**src/rtl/apb_cmd_pkg.sv**
```systemverilog
// Shared types and defaults for the APB command master.
`ifndef CFG_APB_ADDR_WIDTH
`define CFG_APB_ADDR_WIDTH 32
`endif
`ifndef CFG_APB_DATA_WIDTH
`define CFG_APB_DATA_WIDTH 32
`endif

package apb_cmd_pkg;

    typedef enum logic [1:0] {
        ST_IDLE   = 2'd0,
        ST_SETUP  = 2'd1,
        ST_ACCESS = 2'd2,
        ST_RESP   = 2'd3
    } apb_cmd_state_e;

    localparam int APB_CMD_TIMEOUT_DEFAULT = 16;

endpackage

```
**src/rtl/apb_cmd_master.sv**
```systemverilog
// Single-outstanding command-to-APB requester with a registered response.
// Optional ACCESS-phase timeout is built in when APB_CMD_MASTER_TIMEOUT_EN is defined.
`ifndef CFG_APB_ADDR_WIDTH
`define CFG_APB_ADDR_WIDTH 32
`endif
`ifndef CFG_APB_DATA_WIDTH
`define CFG_APB_DATA_WIDTH 32
`endif

// state  | meaning
// IDLE   | cmd_ready high, waiting for a command
// SETUP  | first APB cycle: psel=1, penable=0
// ACCESS | psel=1, penable=1 until pready (or timeout)
// RESP   | rsp_valid held until rsp_ready
module apb_cmd_master
    import apb_cmd_pkg::*;
#(
    parameter int APB_ADDR_WIDTH = `CFG_APB_ADDR_WIDTH,
    parameter int APB_DATA_WIDTH = `CFG_APB_DATA_WIDTH,
    parameter int TIMEOUT_CYCLES = APB_CMD_TIMEOUT_DEFAULT
) (
    input  logic                      apb_pclk,
    input  logic                      apb_preset,
    input  logic                      cmd_valid,
    output logic                      cmd_ready,
    input  logic                      cmd_write,
    input  logic [APB_ADDR_WIDTH-1:0] cmd_addr,
    input  logic [APB_DATA_WIDTH-1:0] cmd_wdata,
    output logic                      rsp_valid,
    input  logic                      rsp_ready,
    output logic [APB_DATA_WIDTH-1:0] rsp_rdata,
    output logic                      rsp_err,
    output logic                      rsp_timeout,
    output logic                      apb_psel,
    output logic                      apb_penable,
    output logic                      apb_pwrite,
    output logic [APB_ADDR_WIDTH-1:0] apb_paddr,
    output logic [APB_DATA_WIDTH-1:0] apb_pwdata,
    input  logic                      apb_pready,
    input  logic                      apb_pslverr,
    input  logic [APB_DATA_WIDTH-1:0] apb_prdata
);

    if (TIMEOUT_CYCLES < 2) begin : g_bad_timeout
        $error("apb_cmd_master: TIMEOUT_CYCLES must be at least 2");
    end

    apb_cmd_state_e            state_q, state_d;
    logic [APB_ADDR_WIDTH-1:0] paddr_q, paddr_d;
    logic [APB_DATA_WIDTH-1:0] pwdata_q, pwdata_d;
    logic                      pwrite_q, pwrite_d;
    logic [APB_DATA_WIDTH-1:0] rsp_rdata_q, rsp_rdata_d;
    logic                      rsp_err_q, rsp_err_d;

`ifdef APB_CMD_MASTER_TIMEOUT_EN
    localparam int CNT_W = $clog2(TIMEOUT_CYCLES);

    // Down-counter loaded in SETUP; terminal count marks the last allowed ACCESS cycle.
    logic [CNT_W-1:0] tmo_cnt_q, tmo_cnt_d;
    logic             rsp_timeout_q, rsp_timeout_d;
`endif

    always_comb begin
        state_d     = state_q;
        paddr_d     = paddr_q;
        pwdata_d    = pwdata_q;
        pwrite_d    = pwrite_q;
        rsp_rdata_d = rsp_rdata_q;
        rsp_err_d   = rsp_err_q;
`ifdef APB_CMD_MASTER_TIMEOUT_EN
        tmo_cnt_d     = tmo_cnt_q;
        rsp_timeout_d = rsp_timeout_q;
`endif

        case (state_q)
            ST_IDLE: begin
                if (cmd_valid) begin
                    state_d  = ST_SETUP;
                    paddr_d  = cmd_addr;
                    pwdata_d = cmd_wdata;
                    pwrite_d = cmd_write;
                end
            end
            ST_SETUP: begin
                state_d = ST_ACCESS;
`ifdef APB_CMD_MASTER_TIMEOUT_EN
                tmo_cnt_d = CNT_W'(TIMEOUT_CYCLES - 1);
`endif
            end
            ST_ACCESS: begin
                if (apb_pready) begin
                    state_d     = ST_RESP;
                    rsp_err_d   = apb_pslverr;
                    rsp_rdata_d = (!pwrite_q && !apb_pslverr) ? apb_prdata : '0;
`ifdef APB_CMD_MASTER_TIMEOUT_EN
                    rsp_timeout_d = 1'b0;
`endif
                end
`ifdef APB_CMD_MASTER_TIMEOUT_EN
                else if (tmo_cnt_q == '0) begin
                    state_d       = ST_RESP;
                    rsp_err_d     = 1'b1;
                    rsp_rdata_d   = '0;
                    rsp_timeout_d = 1'b1;
                end else begin
                    tmo_cnt_d = tmo_cnt_q - CNT_W'(1);
                end
`endif
            end
            ST_RESP: begin
                if (rsp_ready) begin
                    state_d = ST_IDLE;
                end
            end
            default: state_d = ST_IDLE;
        endcase
    end

    always_ff @(posedge apb_pclk) begin
        if (apb_preset) begin
            state_q     <= ST_IDLE;
            paddr_q     <= '0;
            pwdata_q    <= '0;
            pwrite_q    <= 1'b0;
            rsp_rdata_q <= '0;
            rsp_err_q   <= 1'b0;
`ifdef APB_CMD_MASTER_TIMEOUT_EN
            tmo_cnt_q     <= '0;
            rsp_timeout_q <= 1'b0;
`endif
        end else begin
            state_q     <= state_d;
            paddr_q     <= paddr_d;
            pwdata_q    <= pwdata_d;
            pwrite_q    <= pwrite_d;
            rsp_rdata_q <= rsp_rdata_d;
            rsp_err_q   <= rsp_err_d;
`ifdef APB_CMD_MASTER_TIMEOUT_EN
            tmo_cnt_q     <= tmo_cnt_d;
            rsp_timeout_q <= rsp_timeout_d;
`endif
        end
    end

    assign cmd_ready   = (state_q == ST_IDLE);
    assign apb_psel    = (state_q == ST_SETUP) || (state_q == ST_ACCESS);
    assign apb_penable = (state_q == ST_ACCESS);
    assign rsp_valid   = (state_q == ST_RESP);
    assign apb_paddr   = paddr_q;
    assign apb_pwdata  = pwdata_q;
    assign apb_pwrite  = pwrite_q;
    assign rsp_rdata   = rsp_rdata_q;
    assign rsp_err     = rsp_err_q;
`ifdef APB_CMD_MASTER_TIMEOUT_EN
    assign rsp_timeout = rsp_timeout_q;
`else
    assign rsp_timeout = 1'b0;
`endif

endmodule

```
**config.mk**
```make
export PLATFORM = asap7
export DESIGN_NAME = apb_cmd_master
export DESIGN_NICKNAME = d
export VERILOG_FILES = /design/src/rtl/apb_cmd_pkg.sv /design/src/rtl/apb_cmd_master.sv
export SDC_FILE = /design/constraint.sdc
export NUM_CORES = 1
export LEC_CHECK = 0
export ABC_AREA = 1
export BUFFER_PORTS_ARGS = -buffer_cell BUFx2_ASAP7_75t_R
export CAP_MARGIN = 20
export CELL_PAD_IN_SITES_DETAIL_PLACEMENT = 0
export CELL_PAD_IN_SITES_GLOBAL_PLACEMENT = 1
export CORE_ASPECT_RATIO = 0.9
export CORE_UTILIZATION = 31
export CORNER = BC
export CTS_BUF_LIST = BUFx8_ASAP7_75t_R BUFx16f_ASAP7_75t_R
export CTS_CLUSTER_SIZE = 28
export DETAILED_ROUTE_END_ITERATION = 10
export GPL_ROUTABILITY_DRIVEN = 1
export PLACE_DENSITY = 0.66
export SLEW_MARGIN = 25
export SYNTH_ARGS = -nofsm -noshare
export SYNTH_HDL_FRONTEND = slang
export SYNTH_SLANG_ARGS = --single-unit
```
**constraint.sdc**
```tcl
# times in ps, capacitances in fF
create_clock -name apb_pclk -period 240 [get_ports apb_pclk]
set_clock_uncertainty 15 [all_clocks]
set_input_delay 12 -clock apb_pclk [delete_from_list [all_inputs] [get_ports apb_pclk]]
set_output_delay 12 -clock apb_pclk [all_outputs]
set_load 1 [all_outputs]
```
Word-level counts from Yosys, hierarchy flattened
Cells that the tools add are included.

storage, ports and cells
  bits in registers = 100
  input port bits = 103
  output and inout bits = 103
  logic and storage cells = 25

operators by class
  equality and inequality tests = 6
  multiplexer cells = 5
  reductions and logical operators = 8

operators with widths
  cell                                                                      number
  32-bit two-way mux                                                        1
  2-bit one-hot mux with 4 select lines                                     1
  2-bit two-way mux                                                         3
  2-bit equality test (second input constant)                               2
  2-bit by 1-bit inequality test with 1-bit output (second input constant)  2
  2-bit AND reduction                                                       2
  3-bit AND reduction                                                       1
  2-bit by 1-bit equality test with 1-bit output (second input constant)    1
  1-bit zero test                                                           2
  2-bit zero test                                                           1
  2-bit inequality test (second input constant)                             1
  1-bit logical AND                                                         1
  1-bit logical OR                                                          1

Logic depth before layout (Yosys ltp)
Gate-level depths: netlist (run 1).

  depth after elaboration = 3
  gate-level depth with buffers = 7

Worst setup path before layout (run 1)
OpenSTA, ideal clock, no wires.

  kind = flip-flop to flip-flop
  start point = register state_q[1]
  end point = register rsp_rdata_q[25], in the netlist rsp_rdata[25]
  setup time = 15.3 ps
  arrival time = 131.4 ps
  data required time = 209.7 ps
  setup slack = 78.3 ps
  cell stages (with the launch flop) = 8
  buffers on the path = 2
  period minus slack after synthesis = 161.7 ps
  cells stage by stage = DFFHQNx1 -> BUFx6f -> INVx1 -> NAND2x2 -> BUFx6f -> OAI21x1 -> NAND2x1 -> NOR2x2

between the ends
  longest elaborated chain between the ends = 2

RTL lines
  item                                  line                   text
  start, declared                       apb_cmd_master.sv:48   apb_cmd_state_e state_q, state_d;
  start signal, assigned                apb_cmd_master.sv:132  state_q <= state_d;
  2-bit equality test                   apb_cmd_master.sv:75   case (state_q)
  2-bit AND reduction (no source line)  -
  end signal, assigned                  apb_cmd_master.sv:136  rsp_rdata_q <= rsp_rdata_d;
  end, declared                         apb_cmd_master.sv:52   logic [APB_DATA_WIDTH-1:0] rsp_rdata_q, rsp_rdata_d;

No other way between the ends.
A chain may end at the register's enable or synchronous reset.

Worst setup path in the final report (run 1)
  start point = register state_q[0]
  end point = register pwdata_q[20], in the netlist apb_pwdata[20]

between the ends
  longest elaborated chain between the ends = 2

RTL lines
  item                                  line                   text
  2-bit zero test                       apb_cmd_master.sv:75
  2-bit AND reduction (no source line)  -
  end signal, assigned                  apb_cmd_master.sv:134  pwdata_q <= pwdata_d;
  end, declared                         apb_cmd_master.sv:50   logic [APB_DATA_WIDTH-1:0] pwdata_q, pwdata_d;

No other way between the ends.

==> out/metrics.cfg, run 1 <==
[setup_path]
crit_path_max_fanout=64
crit_path_frequent_cell=BUFx2
cp_top_family=flip-flops
worstPathArrival_ps=255
rr_endpoint=apb_pwdata[20]$_SDFFE_PP0P_
cp_slowest_stage_delay_ps=70
worst-r2r-cell-count=6
critical_path_required_ps=262
path_buf_inv=3
path_cells=NAND3x2, BUFx24, OAI21x1, BUFx2, NOR2x1, BUFx2
crit_slowest_cell=DFFHQNx1
reg2reg_slack_ps=6
worst-setup-path-type=flip-flop to flip-flop
r2r_start=state_q[0]$_SDFFE_PP0P_
end_kind=flip-flop
critPathLaunchType=flip-flop

[clock_tree]
ctsHtreeMaxLevel=3
clkSlewWorstSetupHoldPaths_ps=17
clock-root-buffer=BUFx8
cts_tree=done
insertion_delay_ps=42
post_cts_resized=0
clk_path_buf_depth=2
post-cts-setup-buffers=0
cts_sinks=100
cts_made_buffers=9

[drt]
drc_errors=0
wl_per_cell_um=1.49
wl_m3_um=782
ant_nets=0
viasPerCell=5.33
drt_iter0_markers=62
wl_m4_um=216
wl_m2_um=732
top_layer=M5
dr.pass1.iters=3
wl_um=1820
num_vias=6478

[logic_synthesis]
ys_seq_area_share_pct=39.0
synth_area_leader_cell=DFFHQNx1
ys_warn_count=1
synth_area_um2=74.9
synthCells=619
avgSynthCellArea_um2=0.121
synth_top_area_share_pct=39.0
synth.area.top_cells=DFFHQNx1 (39%), OAI21x1 (15%), NOR2x1 (14%), AND2x2 (7.7%), INVx1 (6.0%)
mappedNetlistNets=722
async_flop_share_pct=0
ys_types=24
ys_ff_latch=100
yosys_most_used_dff=DFFHQNx1
synth_common_cells=NOR2x1 (117), INVx1 (103), DFFHQNx1 (100)
synth_most_common_cell=NOR2x1

[power]
intPower_w=0.00153
seq_power_share_pct=37.7
swShare_pct=33.3
p_per_area_nw_per_um2=19900
vdd_ir_drop_max_uv=7480
p_switching_w=0.000764
p_leak_nw=69.9
combPwrFrac_pct=41.1
pwr-share-clk_pct=21.2

[finish]
antenna_cells=0
post-route-util_pct=48.6
drive_gt1_share_pct=55.9
layout.nets=1206
syn_to_final_growth_pct=54.2

[floorplanning]
core_um2=238
die-area_um2=308
num_rows=54
io_pins=206
die_x_um=18.4
initial_core_util_pct=31.5
dieHeight_um=16.7

[sta]
tns_ps=0
setup_viol=0
maxSlewViolCount=0
hold_viol_final=0
finalCriticalPeriod_ps=234
worstMarginPinSlew_ps=116
fmax_mhz=4280
slew-limit-headroom_pct=63.7
finalCritPeriodShare_pct=97.4
rsz0062_at_grt=false

[global_route]
track_usage_pct=6.99
overflow=0
grt_pass1_wl_um=2810
grt_pass1_vias=6036
grt_max_degree=67

[placed_design]
place.gp.congestion=0.532
port_buffers=204
hpwl_um=1210

[worst_hold_path]
hold_start=cmd_addr[23]
hold_path_depth=6
hold_path.class=primary input to flip-flop
hold_end=apb_paddr[23]$_SDFFE_PP0P_

[job]
cap_violations=0

[status]
status=finished clean

how the worst max path moves through the flow:
| stage | cells after the start | start | end |
|---|---|---|---|
| 6_report | 6 | state_q[0]$_SDFFE_PP0P_ | apb_pwdata[20]$_SDFFE_PP0P_ |
| 5_1_grt | 6 | state_q[0]$_SDFFE_PP0P_ | apb_paddr[26]$_SDFFE_PP0P_ |
| 4_1_cts | 6 | state_q[0]$_SDFFE_PP0P_ | apb_pwdata[18]$_SDFFE_PP0P_ |
| 3_5_place_dp | 5 | state_q[0]$_SDFFE_PP0P_ | rsp_rdata[10]$_SDFFE_PP0P_ |
| 3_3_place_gp | 5 | state_q[0]$_SDFFE_PP0P_ | rsp_rdata[10]$_SDFFE_PP0P_ |
| 2_1_floorplan | 7 | state_q[1]$_SDFFE_PP0P_ | rsp_rdata[25]$_SDFFE_PP0P_ |
power by group through the flow:
stage	registers, W	logic (W)	clock network [W]
final	0.000865	0.000943	0.000486
after global routing	0.000871	0.000991	0.000512
after CTS	0.000865	0.000899	0.000498
after detailed placement	0.000886	0.000797	0
after global placement	0.000887	0.000797	0
after floorplan	0.000871	0.000618	0
worst min-delay path, stage by stage:
cell	delay (ps)
BUFx2	10
BUFx2	12
BUFx2	13
OAI21x1	7
BUFx2	13
NOR2x1	6
through the flow:
| stage | instances | worst slack (ps) | hold slack (ps) | power, W | area (um2) |
|---|---|---|---|---|---|
| floorplan | 619 | 78.3 | -8.27 | 0.00149 | 74.9 |
| detailed placement | 904 | 37.3 | 8.80 | 0.00168 | 91.1 |
| global route | 1216 | 5.58 | 0.410 | 0.00237 | 115 |
| CTS | 1106 | 27.4 | -34.0 | 0.00226 | 107 |
| finish | 1216 | 6.22 | 1.95 | 0.00229 | 115 |
| global placement | 904 | 38.9 | 8.75 | 0.00168 | 91.1 |
cells by family after synthesis:
| logic type | after synthesis | synth area share, % |
|---|---|---|
| simple gates | 268 | 33.0 |
| buf+inv | 147 | 11.9 |
| compound gates | 102 | 15.9 |
| flops | 100 | 39.0 |
| xor+xnor | 1 | 0.214 |
| other cells | 1 | 0.0584 |
registers in the layout, indices dropped and copies added (netlist names):
name	cells
apb_paddr	32
state_q	2
rsp_err	1
apb_pwrite	1
apb_pwdata	32
rsp_rdata	32
placed cells by master (no fill, tap or decap):
master	synthesis	routed
OA21x2	1	1
INVx6	0	3
NAND3x2	1	1
BUFx16f	0	1
CKINVDCx5p33	0	1
NOR2x2	15	15
BUFx8	0	9
NAND2x2	2	2
TIELOx1	1	1
DFFHQNx1	100	100
INVx5	1	2
OAI21x1	98	98
INVx3	0	2
XOR2x2	1	1
AO21x1	1	1
NAND3x1	1	1
NAND2x1	34	34
BUFx3	16	5
BUFx24	0	2
OAI22x1	1	1
AOI21x1	1	1
NOR2x1	117	117
BUFx6f	8	8
AND3x1	32	32
INVx1	103	103
AND2x2	66	66
BUFx2	10	500
area by class of cell:
| type | count | area [um2] |
|---|---|---|
| tie | 1 | 0.0437 |
| timing repair buffer | 515 | 38.9 |
| clock buffer | 10 | 1.90 |
| clock inverter | 6 | 0.846 |
| multi-input combinational | 371 | 36.8 |
| inverter | 105 | 4.68 |
| tap | 108 | 3.15 |
| sequential | 100 | 29.2 |
| fill | 1259 | 122 |
repair_timing:
item | in CTS | in global routing
setup endpoints to repair | 0 | 0
hold buffers | 186 | 110
hold endpoints to repair | 100 | 47
per-layer routing:
layer  vias up  GRT usage [%]
M7           -              0
M6           0              0
M5           0           2.42
M4         100           3.99
M3         326           12.2
M2        3237           15.9
M1        2815              -
(Power assumes the default switching activity.)
==> inputs of run 2 (changes only) <==
--- a/config.mk
+++ b/config.mk
@@ -8,7 +8,7 @@
 export ABC_AREA = 1
 export BUFFER_PORTS_ARGS = -buffer_cell BUFx2_ASAP7_75t_R
 export CAP_MARGIN = 20
-export CELL_PAD_IN_SITES_DETAIL_PLACEMENT = 0
+export CELL_PAD_IN_SITES_DETAIL_PLACEMENT = 1
 export CELL_PAD_IN_SITES_GLOBAL_PLACEMENT = 1
 export CORE_ASPECT_RATIO = 0.9
 export CORE_UTILIZATION = 31
==> run 2 against run 1 <==
Design area grew 0.11%. Hold slack worse by 0.84 ps. Combinational power about the same. Critical endpoint is now apb_pwdata[16]$_SDFFE_PP0P_.
==> out/metrics.cfg, run 2 (same netlist as run 1, synthesis figures left out) <==
[floorplanning]
initial_core_util_pct=31.5
die_x_um=18.4
io_pins=206
die-area_um2=308
num_rows=54
core_um2=238
dieHeight_um=16.7

[power]
p_leak_nw=69.8
p_switching_w=0.000781
power.total_w=0.00234
seq_power_share_pct=37.1
intPower_w=0.00156
combPwrFrac_pct=40.5
vdd_ir_drop_max_uv=5600
pwr-share-clk_pct=22.5
swShare_pct=33.4
p_per_area_nw_per_um2=20200

[worst_hold_path]
hold_start=cmd_addr[12]
hold_end=apb_paddr[12]$_SDFFE_PP0P_
hold_path.class=primary input to flip-flop
hold_path_depth=6

[setup_path]
path_cells=NAND3x2, BUFx24, OAI21x1, BUFx2, NOR2x1, BUFx2
worst-setup-path-type=flip-flop to flip-flop
critPathLaunchType=flip-flop
cp_slowest_stage_delay_ps=69
rr_endpoint=apb_pwdata[16]$_SDFFE_PP0P_
reg2reg_slack_ps=11
r2r_start=state_q[0]$_SDFFE_PP0P_
crit_slowest_cell=DFFHQNx1
critical_path_required_ps=261
worstPathArrival_ps=251
crit_path_frequent_cell=BUFx2
worst-r2r-cell-count=6
crit_path_max_fanout=66
end_kind=flip-flop

[sta]
setup_viol=0
finalCritPeriodShare_pct=95.6
slew-limit-headroom_pct=61.7
fmax_mhz=4360
final.setup.worst_slack_ps=10.5
finalCriticalPeriod_ps=229
maxSlewViolCount=0
tns_ps=0
hold_viol_final=0
rsz0062_at_grt=false
worstMarginPinSlew_ps=122

[clock_tree]
clkSlewWorstSetupHoldPaths_ps=18
insertion_delay_ps=42
cts_tree=done
cts_sinks=100
clk_path_buf_depth=2
post-cts-setup-buffers=0
cts_made_buffers=9
post_cts_resized=0
clock-root-buffer=BUFx8
ctsHtreeMaxLevel=3

[global_route]
overflow=0
grt_pass1_wl_um=3170
track_usage_pct=8.02
grt_max_degree=67
grt_pass1_vias=6404

[placed_design]
port_buffers=204
hpwl_um=1280
place.gp.congestion=0.532
dpl_cell_area_um2=91.1
dp_slack_ps=35.6

[finish]
final_cell_mix=BUFx2 (493), NOR2x1 (117), INVx1 (103)
design_area_um2=116
layout_commonest_cell=BUFx2
drive_gt1_share_pct=55.6
layout.nets=1199
antenna_cells=0
syn_to_final_growth_pct=54.4

[drt]
wl_um=2150
dr.pass1.iters=3
wl_m4_um=219
num_vias=6689
drt_iter0_markers=77
wl_m3_um=1020
wl_m2_um=827
viasPerCell=5.53
wl_per_cell_um=1.78
ant_nets=0
drc_errors=0

[status]
status=finished clean

[job]
cap_violations=0

## run 2: metrics by stage
stage | hold slack, ps | instances | util, %
finish | 1.12 | 1209 | 48.6
global route | 0.229 | 1209 | 48.6
CTS | -33.6 | 1106 | 45.5
detailed placement | 8.78 | 904 | 38.3
global placement | 8.75 | 904 | 38.3
floorplan | -8.27 | 619 | -
## run 2: layer usage
layer  up-vias  GRT usage [%]  share of wire (%)
M1        2801              -                  -
M2        3451           17.7                 39
M3         328           15.1                 47
M4         109           4.05                 10
M5           0           2.54                3.9
M6           0              0                  0
M7           -              0                  0
## run 2: timing repair
item / 4_1_cts / 5_1_grt
setup endpoints to repair: 0 / 0
hold endpoints to repair: 100 / 46
hold buffers: 186 / 103
## run 2: power by group through the flow
stage | Clock (W) | Combinational (W) | Sequential (W)
4_1_cts | 0.000532 | 0.000897 | 0.000866
2_1_floorplan | 0 | 0.000618 | 0.000871
5_1_grt | 0.000550 | 0.000993 | 0.000873
3_3_place_gp | 0 | 0.000797 | 0.000887
6_report | 0.000525 | 0.000946 | 0.000867
3_5_place_dp | 0 | 0.000801 | 0.000886
## run 2: how the worst max path moves through the flow
stage	end	from	slack, ps	depth (start not counted)
floorplan	rsp_rdata[25]$_SDFFE_PP0P_	state_q[1]$_SDFFE_PP0P_	78	7
global placement	rsp_rdata[10]$_SDFFE_PP0P_	state_q[0]$_SDFFE_PP0P_	39	5
detailed placement	rsp_rdata[10]$_SDFFE_PP0P_	state_q[0]$_SDFFE_PP0P_	36	5
CTS	apb_pwdata[4]$_SDFFE_PP0P_	state_q[0]$_SDFFE_PP0P_	28	6
global route	apb_pwdata[0]$_SDFFE_PP0P_	state_q[0]$_SDFFE_PP0P_	3	6
finish	apb_pwdata[16]$_SDFFE_PP0P_	state_q[0]$_SDFFE_PP0P_	11	6
## run 2: final cells by class
class                   count  area, um2
clock buffers              11       2.22
clock inverters             5       1.17
flip-flops and latches    100       29.2
well taps                 108       3.15
fillers                  1785        122
inverters                 105       4.68
repair buffers            508       38.4
multi-input cells         371       36.8
tie cells                   1     0.0437
## run 2: worst max-delay path: cells and delay by family, from the launching register on
kind                   cells  cell delay [ps]
AND/OR/NAND/NOR            2               41
flip-flops                 1               69
AO/OA/AOI/OAI              1               13
buffers and inverters      3               58
==> inputs of run 3 (changes only) <==
--- a/config.mk
+++ b/config.mk
@@ -5,7 +5,6 @@
 export SDC_FILE = /design/constraint.sdc
 export NUM_CORES = 1
 export LEC_CHECK = 0
-export ABC_AREA = 1
 export BUFFER_PORTS_ARGS = -buffer_cell BUFx2_ASAP7_75t_R
 export CAP_MARGIN = 20
 export CELL_PAD_IN_SITES_DETAIL_PLACEMENT = 1
@@ -17,7 +16,7 @@
 export CTS_CLUSTER_SIZE = 28
 export DETAILED_ROUTE_END_ITERATION = 10
 export GPL_ROUTABILITY_DRIVEN = 1
-export PLACE_DENSITY = 0.66
+export PLACE_DENSITY = 0.67
 export SLEW_MARGIN = 25
 export SYNTH_ARGS = -nofsm -noshare
 export SYNTH_HDL_FRONTEND = slang
==> run 3 against run 2 <==
Sequential share of layout area increased by 2.0 points. Highest routed layer unchanged. Final cell count decreased by 9.4%. Non-clock buffer count decreased by 6. Clock power decreased by 11%.
==> out/metrics.cfg, run 3 <==
[clock_tree]
clock-root-buffer=BUFx8
insertion_delay_ps=42
cts_sinks=100
clkSlewWorstSetupHoldPaths_ps=16
cts_tree=done
clk_path_buf_depth=2
ctsHtreeMaxLevel=3
post-cts-setup-buffers=0
cts_made_buffers=9

[logic_synthesis]
synth_most_common_cell=INVx1
ys_types=21
synth_top_area_share_pct=42.6
ys_seq_area_share_pct=42.6
synth_common_cells=INVx1 (102), DFFHQNx1 (100), NAND2x1 (66), OA211x2 (66), BUFx2 (37)
async_flop_share_pct=0
synth_area_leader_cell=DFFHQNx1
yosys_most_used_dff=DFFHQNx1
avgSynthCellArea_um2=0.131
mappedNetlistNets=627
synth_area_um2=68.5
synth.area.top_cells=DFFHQNx1 (43%), OA211x2 (11%), OA31x2 (10%), NAND2x1 (8.4%), INVx1 (6.5%)
ys_ff_latch=100
ys_warn_count=1
synthCells=524

[finish]
antenna_cells=0
regArea_um2=29.2
multi_input_area_um2=30.7
design_area_um2=107
layout_commonest_cell=BUFx2
drive_gt1_share_pct=62.6
n_fill_cell=1608
syn_to_final_growth_pct=56.4
fin_cells=1095
layout.nets=1091
final_cell_mix=BUFx2 (481), INVx1 (102), DFFHQNx1 (100)

[sta]
hold_viol_final=0
maxSlewViolCount=0
slew-limit-headroom_pct=63.3
tns_ps=0
worstMarginPinSlew_ps=117
final.setup.worst_slack_ps=15.1
setup_viol=0
hold_slack_ps=1.03
rsz0062_at_grt=false
finalCriticalPeriod_ps=225
finalCritPeriodShare_pct=93.7
fmax_mhz=4450

[placed_design]
place.gp.congestion=0.552
dp_slack_ps=44.0
dpl_cell_area_um2=84.5
port_buffers=204
dpl.cell_count=802
hpwl_um=1330

[drt]
drc_errors=0
wl_per_cell_um=1.97
drt_iter0_markers=137
num_vias=6547
viasPerCell=5.98
wl_um=2160
ant_nets=0
dr.pass1.iters=3

[global_route]
grt_pass1_vias=6398
grt_max_degree=53
overflow=0
grt_pass1_wl_um=3150
track_usage_pct=8.62

[setup_path]
crit_path_max_fanout=35
critPathLaunchType=flip-flop
worstPathArrival_ps=198
r2r_start=state_q[0]$_SDFFE_PP0P_
worst-setup-path-type=flip-flop to primary output
timing.critical_path.from=state_q[1]$_SDFFE_PP0P_
critical_path_required_ps=213
reg2reg_slack_ps=29
rr_endpoint=apb_pwdata[10]$_SDFFE_PP0P_
crit_path_end=apb_psel
worst-r2r-cell-count=5
end_kind=primary output

[job]
cap_violations=0

[worst_hold_path]
hold_path.class=primary input to flip-flop

[floorplanning]
die_x_um=17.7
core_um2=215
initial_core_util_pct=31.9
num_rows=51
die-area_um2=284
dieHeight_um=16.1
io_pins=206

[power]
combPwrFrac_pct=27.9
p_leak_nw=65.4
vdd_ir_drop_max_uv=4930
seq_power_share_pct=44.0
pwr-share-clk_pct=28.1
swShare_pct=29.1
p_switching_w=0.000485
intPower_w=0.00118
p_per_area_nw_per_um2=15600

[status]
status=finished clean

## run 3: cell count changes after synthesis, sizes merged, moves of 64 or more
cell	change
AND2	-64
NOR2	-99
OAI21	-98
OA211	+66
## run 3: how the worst min path moves through the flow
stage / from / endpoint / slack, ps / cells past startpoint
3_5_place_dp: rsp_ready / state_q[1]$_SDFFE_PP0P_ / 11 / 2
2_1_floorplan: rsp_ready / state_q[1]$_SDFFE_PP0P_ / -2 / 1
3_3_place_gp: rsp_ready / state_q[1]$_SDFFE_PP0P_ / 11 / 2
4_1_cts: cmd_wdata[8] / apb_pwdata[8]$_SDFFE_PP0P_ / -27 / 2
6_report: apb_prdata[17] / rsp_rdata[17]$_SDFFE_PP0P_ / 1 / 5
5_1_grt: apb_prdata[14] / rsp_rdata[14]$_SDFFE_PP0P_ / -0.2 / 5
## run 3: layout make-up
type / instances / share of cell area (%)
clock buffers: 10 / 1.77
repair buffers: 502 / 34.8
inverters: 103 / 4.22
clock inverters: 6 / 0.504
well taps: 102 / 2.78
flip-flops and latches: 100 / 27.2
tie cells: 1 / 0.0408
multi-input cells: 271 / 28.7
## run 3: what timing repair did
item / 4_1_cts / 5_1_grt
endpoints found under the hold margin: 100 / 46
resized for setup: 0 / 1
endpoints found under the setup margin: 0 / 1
hold buffers: 165 / 112
## run 3: power by group through the flow
stage	Clock [W]	Combinational, W	Sequential, W
2_1_floorplan	0	0.000231	0.000749
3_3_place_gp	0	0.000335	0.000753
3_5_place_dp	0	0.000339	0.000753
4_1_cts	0.000474	0.000416	0.000733
5_1_grt	0.000490	0.000487	0.000736
6_report	0.000468	0.000465	0.000734
## run 3: worst max-delay path: stages, from the launching register on
cell and delay [ps]:
DFFHQNx1 55, BUFx4 47, XOR2x2 35, BUFx2 14
## run 3: metrics by stage
step                power, W  utilization (%)
floorplan           0.000980                -
global placement     0.00109             39.3
detailed placement   0.00109             39.3
CTS                  0.00162             46.0
global route         0.00171             49.8
finish               0.00167             49.8
## run 3: layer usage
layer,GRT usage [%],routed length [um],up-vias
M1,-,-,2648
M2,16.2,739,3441
M3,18.6,1130,318
M4,3.68,166,140
M5,3.29,124,0
M6,0,0,0
M7,0,0,-
## run 3: cell families (layout without fill, tap and decap cells)
logic type / Yosys count / in the layout / synth area share (%)
buf+inv: 152 / 621 / 12.5
simple gates: 137 / 137 / 18.5
compound gates: 133 / 133 / 26.1
flops: 100 / 100 / 42.6
other cells: 1 / 1 / 0.0639
xor+xnor: 1 / 1 / 0.234
